`config.mk`:
```
export PLATFORM = ihp-sg13g2
export DESIGN_NAME = vc_weighted_arbiter
export DESIGN_NICKNAME = d
export VERILOG_FILES = /design/src/rtl/vc_weighted_arbiter_pkg.sv /design/src/rtl/vc_weighted_arbiter_grant_fsm.sv /design/src/rtl/vc_weighted_arbiter.sv
export SDC_FILE = /design/constraint.sdc
export NUM_CORES = 1
export LEC_CHECK = 0
export BUFFER_PORTS_ARGS = -buffer_cell sg13g2_buf_2
export CORE_AREA = 20 20 83 86
export DETAILED_ROUTE_END_ITERATION = 8
export DIE_AREA = 0 0 103 106
export SETUP_SLACK_MARGIN = 0.4
export SYNTH_ARGS = -nofsm -noshare
export SYNTH_HDL_FRONTEND = slang
export SYNTH_SLANG_ARGS = --single-unit
```
`constraint.sdc`:
```
create_clock -name clk -period 0.8 [get_ports clk]
set_input_delay 0.12 -clock clk [delete_from_list [all_inputs] [get_ports clk]]
set_output_delay 0.12 -clock clk [all_outputs]
set_load 0.005 [all_outputs]
```
`src/rtl/vc_weighted_arbiter_pkg.sv`:
```
// Shared definitions for the weighted VC arbiter: turn encoding, destination
// bit position and the saturating grant-counter helper.
package vc_weighted_arbiter_pkg;

  // Whose turn it is to be served first.
  typedef enum logic {
    PREF_VC0 = 1'b0,
    PREF_VC1 = 1'b1
  } arb_state_e;

  // Word bit that selects the destination FIFO (0 -> D0, 1 -> D1).
  localparam int DEST_BIT = 4;

  // Width of the consecutive-grant counter (weights are 1..15).
  localparam int CNT_W = 4;

  // Increment a grant counter, saturating at the VC's weight.
  function automatic logic [CNT_W-1:0] sat_inc(input logic [CNT_W-1:0] cnt,
                                               input logic [CNT_W-1:0] lim);
    logic [CNT_W-1:0] res;
    if (cnt >= lim) begin
      res = lim;
    end else begin
      res = cnt + 4'd1;
    end
    return res;
  endfunction

endpackage

```
`src/rtl/vc_weighted_arbiter_grant_fsm.sv`:
```
// Turn/run-length tracker and pop decoder for the two virtual channels.
// Pops are combinational; the turn and grant counter are registered.
module vc_grant_fsm
  import vc_weighted_arbiter_pkg::*;
#(
  parameter int VC0_WEIGHT = 3,
  parameter int VC1_WEIGHT = 1
) (
  input  logic clk,
  input  logic reset,
  input  logic active_in,
  input  logic vc0_empty,
  input  logic vc1_empty,
  input  logic d0_afull,
  input  logic d1_afull,
  output logic vc0_pop,
  output logic vc1_pop
);

  localparam logic [CNT_W-1:0] W0 = CNT_W'(VC0_WEIGHT);
  localparam logic [CNT_W-1:0] W1 = CNT_W'(VC1_WEIGHT);

  arb_state_e       r_state;
  arb_state_e       w_state_nxt;
  logic [CNT_W-1:0] r_cnt;
  logic [CNT_W-1:0] w_cnt_nxt;
  logic [CNT_W:0]   w_cnt_inc;
  logic             w_may_pop;
  logic             w_pop0;
  logic             w_pop1;

  // Turn and consecutive-grant counter registers.
  always_ff @(posedge clk or negedge reset) begin
    if (!reset) begin
      r_state <= PREF_VC0;
      r_cnt   <= 4'd0;
    end else begin
      r_state <= w_state_nxt;
      r_cnt   <= w_cnt_nxt;
    end
  end

  // Grant decision: serve the preferred VC, fall back to the other when it is empty.
  always_comb begin
    w_state_nxt = r_state;
    w_cnt_nxt   = r_cnt;
    w_pop0      = 1'b0;
    w_pop1      = 1'b0;
    // Reset also blocks pops so nothing is consumed while the pipeline is held.
    w_may_pop   = reset & active_in & ~d0_afull & ~d1_afull;
    w_cnt_inc   = {1'b0, r_cnt} + 5'd1;
    case (r_state)
      PREF_VC0: begin
        if (w_may_pop && !vc0_empty) begin
          w_pop0 = 1'b1;
          if ((w_cnt_inc >= {1'b0, W0}) && !vc1_empty) begin
            w_state_nxt = PREF_VC1;
            w_cnt_nxt   = 4'd0;
          end else begin
            w_cnt_nxt = sat_inc(r_cnt, W0);
          end
        end else if (w_may_pop && !vc1_empty) begin
          w_pop1      = 1'b1;
          w_state_nxt = PREF_VC1;
          w_cnt_nxt   = 4'd1;
        end else begin
          w_state_nxt = r_state;
          w_cnt_nxt   = r_cnt;
        end
      end
      PREF_VC1: begin
        if (w_may_pop && !vc1_empty) begin
          w_pop1 = 1'b1;
          if ((w_cnt_inc >= {1'b0, W1}) && !vc0_empty) begin
            w_state_nxt = PREF_VC0;
            w_cnt_nxt   = 4'd0;
          end else begin
            w_cnt_nxt = sat_inc(r_cnt, W1);
          end
        end else if (w_may_pop && !vc0_empty) begin
          w_pop0      = 1'b1;
          w_state_nxt = PREF_VC0;
          w_cnt_nxt   = 4'd1;
        end else begin
          w_state_nxt = r_state;
          w_cnt_nxt   = r_cnt;
        end
      end
      default: begin
        w_state_nxt = PREF_VC0;
        w_cnt_nxt   = 4'd0;
      end
    endcase
  end

  assign vc0_pop = w_pop0;
  assign vc1_pop = w_pop1;

endmodule

```
`src/rtl/vc_weighted_arbiter.sv`:
```
// Weighted round-robin arbiter between the VC0/VC1 FIFOs and the D0/D1 FIFOs.
// Pop in cycle N, FIFO read data sampled in N+1, push visible in N+2.
module vc_weighted_arbiter
  import vc_weighted_arbiter_pkg::*;
#(
  parameter int data_width = 6,
  parameter int VC0_WEIGHT = 3,
  parameter int VC1_WEIGHT = 1
) (
  input  logic                  clk,
  input  logic                  reset,
  input  logic                  active_in,
  input  logic                  vc0_empty,
  input  logic                  vc1_empty,
  input  logic [data_width-1:0] vc0_data,
  input  logic [data_width-1:0] vc1_data,
  input  logic                  d0_afull,
  input  logic                  d1_afull,
  output logic                  vc0_pop,
  output logic                  vc1_pop,
  output logic [data_width-1:0] data_out,
  output logic                  push_d0,
  output logic                  push_d1,
  output logic                  arb_idle
);

  logic                  w_vc0_pop;
  logic                  w_vc1_pop;
  logic                  w_any_pop;
  logic [data_width-1:0] w_word;
  logic                  r_s1_valid;
  logic                  r_s1_src;
  logic [data_width-1:0] r_data;
  logic                  r_push_d0;
  logic                  r_push_d1;
  logic                  r_arb_idle;

  vc_grant_fsm #(
    .VC0_WEIGHT (VC0_WEIGHT),
    .VC1_WEIGHT (VC1_WEIGHT)
  ) u_grant_fsm (
    .clk       (clk),
    .reset     (reset),
    .active_in (active_in),
    .vc0_empty (vc0_empty),
    .vc1_empty (vc1_empty),
    .d0_afull  (d0_afull),
    .d1_afull  (d1_afull),
    .vc0_pop   (w_vc0_pop),
    .vc1_pop   (w_vc1_pop)
  );

  assign w_any_pop = w_vc0_pop | w_vc1_pop;
  // Read data of the VC popped last cycle.
  assign w_word    = r_s1_src ? vc1_data : vc0_data;

  // Stage 1: remember that a word is in flight and which VC it comes from.
  always_ff @(posedge clk or negedge reset) begin
    if (!reset) begin
      r_s1_valid <= 1'b0;
      r_s1_src   <= 1'b0;
    end else begin
      r_s1_valid <= w_any_pop;
      r_s1_src   <= w_vc1_pop;
    end
  end

  // Stage 2: register the word, steer the push by its destination bit, track idle.
  always_ff @(posedge clk or negedge reset) begin
    if (!reset) begin
      r_data     <= '0;
      r_push_d0  <= 1'b0;
      r_push_d1  <= 1'b0;
      r_arb_idle <= 1'b1;
    end else begin
      r_push_d0  <= r_s1_valid & ~w_word[DEST_BIT];
      r_push_d1  <= r_s1_valid &  w_word[DEST_BIT];
      r_arb_idle <= ~w_any_pop & ~r_s1_valid;
      if (r_s1_valid) begin
        r_data <= w_word;
      end else begin
        r_data <= r_data;
      end
    end
  end

  assign vc0_pop  = w_vc0_pop;
  assign vc1_pop  = w_vc1_pop;
  assign data_out = r_data;
  assign push_d0  = r_push_d0;
  assign push_d1  = r_push_d1;
  assign arb_idle = r_arb_idle;

endmodule
```
==> flow_summary.yaml, run 1 <==
timing:
  slew_headroom: 0.937
  hold_viol: 0
  tightestPinTransition_ps: 159
  final.period_utilization: 0.922
  min_period_ps: 738
  final_max_slew_viol_count: 0
  rsz0062_at_grt: "yes"
  fmax_mhz: 1360
  setup_tns_ps: 0
  finalSetupViolCount: 0
  fin_skew_ps: 5.82
  drv_fanout: 0
  setup_slack_ps: 62.2
routing:
  wl_metal4_um: 21
  wl_um: 2920
  dr.first_iter.drc_count: 41
  wire_per_inst_um: 22.8
  postRouteAntennaNets: 0
  drc: 0
  wl_metal3_um: 1140
  metal2Wirelength_um: 1750
  avgViaCountPerCell: 4.97
  first_pass_iters: 4
  num_vias: 636
die:
  dieArea_sq_mm: 0.0109
  dieWidth_um: 103
  rows: 16
  core_area_sq_mm: 0.00377
  ioPinCount: 30
  taps: 0
  start_util: 0.318
  die_y_um: 106
worst_hold_path:
  hold_path.class: "in -> reg"
logic_synthesis:
  seq_area_frac_synth: 0.572
  synth_warnings: 1
  synth_top_area_frac: 0.572
  yosysTopAreaCell: "dfrbpq_1"
  synth_area_per_cell_sq_um: 16.9
  yosysUniqueCellTypes: 19
  synth_area_leaders: "dfrbpq_1 57%, a21oi_1 9.8%, nor2b_1 6.1%"
  syn-num-nets: 90
  ys_seq_elements: 14
  synthCells: 71
  syn_area_sq_mm: 0.00120
worst_setup_path:
  crit_family: "flip-flops"
  worstPathRequired_ps: 680
  slowest_stage: "dfrbpq_2"
  start_kind: "flip-flop"
  crit_fanout: 4
  timing.critical_path.buf_inv: 2
  crit_path_end_kind: "output pin"
  crit_path_max_incr_delay_ps: 220
  critical_path_class: "reg -> out"
  crit_arrival_ps: 620
  cp_cell_sequence: "inv_4 > nor2_2 > nor3_2 > buf_2"
grt:
  grt_antenna_before_repair: 0
  grt_max_degree: 9
  grt_pass1_wl_um: 4390
  grt_pass1_vias: 674
  gr-total-overflow: 0
  grt_util_all_layers: 0.0377
final_layout:
  mostFrequentLayoutCell: "buf_2"
  finalNetCount: 148
  drive_gt1_frac: 0.461
  layout_common_cells: "33 x buf_2, 21 x buf_1, 9 x a21oi_1, 9 x dfrbpq_1"
  layout-area-overhead-vs-synth_pct: 55.1
  antennaDiodeCount: 0
  fill_cells: 231
clock_tree:
  clk-insertion-delay-late_ps: 180
  numCtsBuffers: 3
  clock-sinks: 14
  clkTransAtPathRegs_ps: 80
  ctsHoldBuffers: 0
  clockRootBuffer: "buf_2"
  htreeDepth: 1
  cts_tree: "built"
  cts_buffer_depth: 2
run:
  cap_viol_max_count: 0
placed_design:
  pre_cts_slack_ps: 60.0
  routabilityCongestion: 0.536
  portBuffers: 29
  hpwl_um: 2200
power:
  ir_worst_vdd_uv: 3280
  power_density_mw_per_mm2: 884
  power.leakage_nw: 132
status:
  status: "finished clean"
## final cells by class
cell class              instances  area (sq um)  share of cell area
flip-flops and latches         14           695               0.374
multi-input cells              50           528               0.284
repair buffers                 55           570               0.306
clock buffers                   4          34.5              0.0185
inverters                       5          32.7              0.0176
## kinds of logic (layout without fill, tap and decap cells)
logic type      count (synthesis)  in the layout  share of synthesized area
compound gates                 17             17                      0.133
buf+inv                         7             64                     0.0363
simple gates                   32             32                      0.244
flops                          14             14                      0.572
mux                             1              1                     0.0151
## layer usage
layer / vias to the layer above / part of all wire / global-route usage
Metal1: 364 / - / -
Metal2: 268 / 0.60 / 0.105
Metal3: 4 / 0.39 / 0.0533
Metal4: 0 / 0.0072 / 0
Metal5: - / 0 / 0
## cells in the mapped netlist
library cell and count:
nor2_1 9, buf_2 1, nor2_2 1, mux2_1 1
dfrbpq_1 14, nand3b_1 2, nor4_1 3, and2_2 1
a221oi_1 1, and4_1 1, nor3_1 1, nor2b_1 8
nand2_1 2, or2_1 2, inv_1 5, and2_1 2
a21oi_1 13, o21ai_1 3, buf_1 1
## sequential cells by signal, indices dropped and copies added, names as in the netlist
| register | flops |
|---|---|
| arb_idle | 1 |
| data_out | 6 |
| push_d0 | 1 |
| push_d1 | 1 |
| r_s1_src | 1 |
| r_s1_valid | 1 |
| u_grant_fsm.r_cnt | 2 |
| u_grant_fsm.r_state | 1 |
## timing repair
item / CTS / global route
endpoints found under the setup margin: 33 / 31
setup buffers: 14 / 7
resized for setup: 20 / 7
pin swaps: 10 / 1
## worst min-delay path: cells and delay by family
| kind | cells | cell delay (ps) |
|---|---|---|
| buffers and inverters | 1 | 60 |
| AO/OA/AOI/OAI | 2 | 110 |
## worst paths after layout
| check | startpoint | endpoint | slack [ps] | depth (start not counted) |
|---|---|---|---|---|
| hold reg to reg | r_s1_valid$_DFF_PN0_ | data_out[0]$_DFFE_PN0P_ | 320 | 1 |
| max in group asynchronous | reset | data_out[4]$_DFFE_PN0P_ | 420 | 3 |
| min in group asynchronous | reset | r_s1_src$_DFF_PN0_ | 330 | 3 |
| setup / recovery | u_grant_fsm.r_state$_DFF_PN0_ | vc0_pop | 60 | 4 |
| hold / removal | vc1_data[3] | data_out[3]$_DFFE_PN0P_ | 140 | 3 |
| setup reg to reg | u_grant_fsm.r_state$_DFF_PN0_ | u_grant_fsm.r_cnt[1]$_DFFE_PN0P_ | 70 | 4 |
## report_power, final
part	total [mW]	switching (mW)	internal, mW
Clock	0.228	0.138	0.0895
Combinational	0.322	0.140	0.182
Sequential	1.09	0.0394	1.05
## metrics by stage
step | total power, mW | instances | hold WS (ps) | area, sq um | util
floorplan | 1.21 | 71 | 217 | 1240 | -
global placement | 1.32 | 103 | 282 | 1500 | 0.398
detailed placement | 1.33 | 103 | 289 | 1500 | 0.398
CTS | 1.62 | 121 | 140 | 1770 | 0.468
global route | 1.72 | 128 | 127 | 1860 | 0.493
finish | 1.64 | 128 | 139 | 1860 | 0.493
Note: power is estimated with default switching activity, not from simulation.
==> run 2: changes to the inputs <==
CORE_AREA = 30 30 93 96   (was 20 20 83 86)
DIE_AREA = 0 0 123 126   (was 0 0 103 106)
RECOVER_POWER = 25   (was default)
==> run 2 against run 1 <==
Net effect: critical path type is now reg -> reg; die area grew 42%; sequential share of layout area shrank 0.99 points; design area grew 2.7%; largest cell class unchanged; largest power group unchanged; register-to-register slack is essentially flat.
==> flow_summary.yaml, run 2 (synthesis gave the netlist of run 1 again) <==
grt:
  grt_antenna_before_repair: 0
  grt_max_degree: 9
  grtUsagemetal3: 0.0376
  gr-total-overflow: 0
  grt_busiest_layer: "Metal2"
  grt_pass1_wl_um: 4670
  grt_util_all_layers: 0.0275
  grt_util_metal2: 0.0777
  grt_pass1_vias: 717
  grtUsagemetal4: 0
clock_tree:
  cts_buffer_depth: 2
  htreeDepth: 1
  clk-insertion-delay-late_ps: 170
  cts_tree: "built"
  numCtsBuffers: 3
  clock-sinks: 14
  clockRootBuffer: "buf_2"
  clkTransAtPathRegs_ps: 70
timing:
  drv_fanout: 0
  finalSetupViolCount: 0
  final_max_slew_viol_count: 0
  fmax_mhz: 1350
  hold_viol: 0
  setup_tns_ps: 0
  final.period_utilization: 0.927
  setup_slack_ps: 58.3
  rsz0062_at_grt: "yes"
  tightestPinTransition_ps: 227
  min_period_ps: 742
  fin_skew_ps: 0.877
  slew_headroom: 0.909
status:
  status: "finished clean"
routing:
  first_pass_iters: 4
  wire_per_inst_um: 24.1
  dr.first_iter.drc_count: 44
  avgViaCountPerCell: 5.14
  wl_um: 3160
  drc: 0
  num_vias: 673
  postRouteAntennaNets: 0
die:
  dieArea_sq_mm: 0.0155
  die_y_um: 126
  start_util: 0.299
  ioPinCount: 30
  dieWidth_um: 123
  rows: 17
  core_area_sq_mm: 0.00401
  taps: 0
worst_setup_path:
  start_kind: "flip-flop"
  worstPathRequired_ps: 850
  crit_path_end_kind: "flip-flop"
  crit_fanout: 3
  critical_path_class: "reg -> reg"
  crit_arrival_ps: 790
final_layout:
  mostFrequentLayoutCell: "buf_2"
  fill_cells: 248
  final_cells: 131
  layout_common_cells: "35 x buf_2, 22 x buf_1, 9 x dfrbpq_1"
  finalNetCount: 151
  antennaDiodeCount: 0
  layout-area-overhead-vs-synth_pct: 59.3
  drive_gt1_frac: 0.489
  largest_register_ffs: 6
run:
  cap_viol_max_count: 0
power:
  power.leakage_nw: 144
  ir_worst_vdd_uv: 9540
  p_comb_frac: 0.212
  pwr-share-clk: 0.132
  p_int_mw: 1.34
  power_density_mw_per_mm2: 872
  seq_power_share: 0.657
  switching_share: 0.194
  switching_power_mw: 0.324
worst_hold_path:
  hold_path.class: "in -> reg"
placed_design:
  routabilityCongestion: 0.501
  pre_cts_slack_ps: 44.0
  hpwl_um: 2370
  dp.cells: 103
  portBuffers: 29
-- run 2: cell count changes in the layout (fill, tap and decap cells not counted) --
cell / before / now
a21oi_1: 9 / 6
buf_1: 21 / 22
buf_8: 2 / 3
buf_2: 33 / 35
a21oi_2: 4 / 7
buf_4: 1 / 0
-- run 2: per-layer routing --
layer	vias up	routed length, um
Metal4	0	40
Metal3	4	1120
Metal1	372	-
Metal5	-	0
Metal2	297	2000
-- run 2: cell type report --
type | count | area (sq um) | share of cell area
clock buffer | 4 | 34.5 | 0.0180
inverter | 5 | 32.7 | 0.0171
multi-input combinational | 50 | 544 | 0.285
sequential | 14 | 695 | 0.364
timing repair buffer | 58 | 604 | 0.316
-- run 2: timing repair --
item	CTS	global route
resized for setup	15	18
setup buffers	19	5
hold buffers	0	0
pin swaps	8	4
setup endpoints to repair	33	25
-- run 2: critical path: stages (launching register included) --
cell	delay, ps
dfrbpq_2	220
inv_4	30
buf_1	80
nor4_1	220
a221oi_1	80
-- run 2: metrics by stage --
stage	hold WS, ps	util	power (mW)	area (sq um)
after floorplan	217	-	1.21	1240
after global placement	284	0.375	1.33	1500
after detailed placement	284	0.375	1.33	1500
after CTS	145	0.442	1.62	1770
after global routing	145	0.476	1.74	1910
final	152	0.476	1.67	1910
-- run 2: path summary, 6_finish.rpt --
kind	start	end	slack [ps]	depth (start not counted)
setup / recovery	u_grant_fsm.r_state$_DFF_PN0_	u_grant_fsm.r_state$_DFF_PN0_	60	4
hold / removal	vc1_data[1]	data_out[1]$_DFFE_PN0P_	150	3
setup reg to reg	u_grant_fsm.r_state$_DFF_PN0_	u_grant_fsm.r_state$_DFF_PN0_	60	4
hold reg to reg	data_out[5]$_DFFE_PN0P_	data_out[5]$_DFFE_PN0P_	320	2
max in group asynchronous	reset	data_out[3]$_DFFE_PN0P_	190	3
min in group asynchronous	reset	r_s1_src$_DFF_PN0_	310	2
-- run 2: power by group through the flow --
| stage | registers, mW | logic [mW] | clock network [mW] |
|---|---|---|---|
| floorplan | 1.11 | 0.102 | 0 |
| global placement | 1.11 | 0.218 | 0 |
| detailed placement | 1.11 | 0.223 | 0 |
| CTS | 1.09 | 0.299 | 0.226 |
| global route | 1.10 | 0.393 | 0.249 |
| finish | 1.09 | 0.353 | 0.219 |
==> run 3: changes to the inputs <==
PLACE_DENSITY = 0.55   (was default)
==> run 3 against run 2 <==
Net effect: utilization is 0.27 points lower; worst setup slack worse by 9.5 ps; combinational power hardly changed; sequential share of layout area is 0.11 points higher; register-to-register slack hardly changed; non-clock buffer count is 2 lower; clock-buffer cell count stayed put; fmax is 1.3% lower; sequential cell count stayed put; design area is 0.57% lower; critical path depth stayed put; critical path type unchanged; critical endpoint is now u_grant_fsm.r_cnt[1]$_DFFE_PN0P_; largest cell class unchanged.
==> flow_summary.yaml, run 3 (synthesis gave the netlist of run 1 again) <==
grt:
  grt_pass1_wl_um: 4970
  grt_antenna_before_repair: 0
  grt_pass1_vias: 720
  grt_util_all_layers: 0.0294
  gr-total-overflow: 0
  grt_max_degree: 9
routing:
  wl_metal4_um: 17
  metal2Wirelength_um: 1970
  wire_per_inst_um: 26.4
  num_vias: 665
  drc: 0
  dr.first_iter.drc_count: 15
  wl_metal3_um: 1410
  avgViaCountPerCell: 5.16
  wl_um: 3400
  postRouteAntennaNets: 0
  first_pass_iters: 4
timing:
  finalSetupViolCount: 0
  hold_viol: 0
  setup_tns_ps: 0
  fmax_mhz: 1330
  fin_skew_ps: 1.67
  setup_slack_ps: 48.7
  min_period_ps: 751
  final.period_utilization: 0.939
  tightestPinTransition_ps: 212
  drv_fanout: 0
  rsz0062_at_grt: "yes"
  slew_headroom: 0.916
  final_max_slew_viol_count: 0
  whs_ps: 151
final_layout:
  antennaDiodeCount: 0
  largest_register_ffs: 6
  finalNetCount: 149
  finalInstanceArea_sq_mm: 0.00190
  layout_common_cells: "32 x buf_2, 22 x buf_1, 10 x dfrbpq_1"
  drive_gt1_frac: 0.504
  mostFrequentLayoutCell: "buf_2"
  layout-area-overhead-vs-synth_pct: 58.4
placed_design:
  place_area_sq_mm: 0.00151
  hpwl_um: 2430
  portBuffers: 29
  routabilityCongestion: 0.538
  pre_cts_slack_ps: 48.4
worst_setup_path:
  crit_fanout: 3
  r2r_end: "u_grant_fsm.r_cnt[1]$_DFFE_PN0P_"
  rr_startpoint: "u_grant_fsm.r_state$_DFF_PN0_"
  crit_path_end_kind: "flip-flop"
  start_kind: "flip-flop"
  worstRegToRegCells: 4
  r2r_setup_slack_ps: 50
  crit_arrival_ps: 810
  worstPathRequired_ps: 860
  critical_path_class: "reg -> reg"
clock_tree:
  clkTransAtPathRegs_ps: 70
  htreeDepth: 1
  numCtsBuffers: 3
  clockRootBuffer: "buf_2"
  clock-sinks: 14
  ctsHoldBuffers: 0
  clk-insertion-delay-late_ps: 170
  cts_tree: "built"
  cts_buffer_depth: 2
die:
  die_y_um: 126
  rows: 17
  dieWidth_um: 123
  ioPinCount: 30
  start_util: 0.299
  taps: 0
  dieArea_sq_mm: 0.0155
  core_area_sq_mm: 0.00401
status:
  status: "finished clean"
worst_hold_path:
  hold_start: "vc1_data[5]"
  min_to: "data_out[5]$_DFFE_PN0P_"
  hold_path.class: "in -> reg"
  hold_path_depth: 3
power:
  power.leakage_nw: 141
  power_density_mw_per_mm2: 880
  ir_worst_vdd_uv: 13200
  finalPower_mw: 1.67
run:
  cap_viol_max_count: 0
run 3: per-layer routing:
layer | share of wire | global-route usage
Metal3 | 0.42 | 0.0484
Metal5 | 0 | 0
Metal4 | 0.0050 | 0
Metal2 | 0.58 | 0.0720
run 3: cell type report:
type / instances / area [sq um]
clock buffer: 4 / 34.5
inverter: 5 / 32.7
timing repair buffer: 56 / 570
multi-input combinational: 50 / 570
fill: 257 / 2110
sequential: 14 / 693
run 3: per-stage QoR:
stage	utilization	instances
2_1_floorplan	-	71
3_3_place_gp	0.376	103
3_5_place_dp	0.376	103
4_1_cts	0.454	125
5_1_grt	0.474	129
6_report	0.474	129
run 3: worst max path at each step:
stage | start | to | depth (start not counted)
5_1_grt | u_grant_fsm.r_state$_DFF_PN0_ | vc0_pop | 4
3_3_place_gp | reset | data_out[4]$_DFFE_PN0P_ | 3
2_1_floorplan | u_grant_fsm.r_state$_DFF_PN0_ | u_grant_fsm.r_cnt[1]$_DFFE_PN0P_ | 3
3_5_place_dp | reset | vc1_pop | 5
4_1_cts | u_grant_fsm.r_state$_DFF_PN0_ | vc0_pop | 4
6_report | u_grant_fsm.r_state$_DFF_PN0_ | u_grant_fsm.r_cnt[1]$_DFFE_PN0P_ | 4
run 3: power by group:
group / internal, mW / switching (mW)
clock: 0.0893 / 0.131
combinational: 0.194 / 0.162
sequential: 1.05 / 0.0407
run 3: worst max-delay path, cell delays in order, from the launching register on:
cell      delay [ps]
dfrbpq_2         220
buf_2             90
nor2_2            80
and4_1           170
nand3b_1          80
run 3: what timing repair did:
action | CTS | global route
resized for setup | 20 | 19
endpoints found under the hold margin | 0 | 0
setup buffers | 18 | 4
pin swaps | 11 | 3
endpoints found under the setup margin | 32 | 25
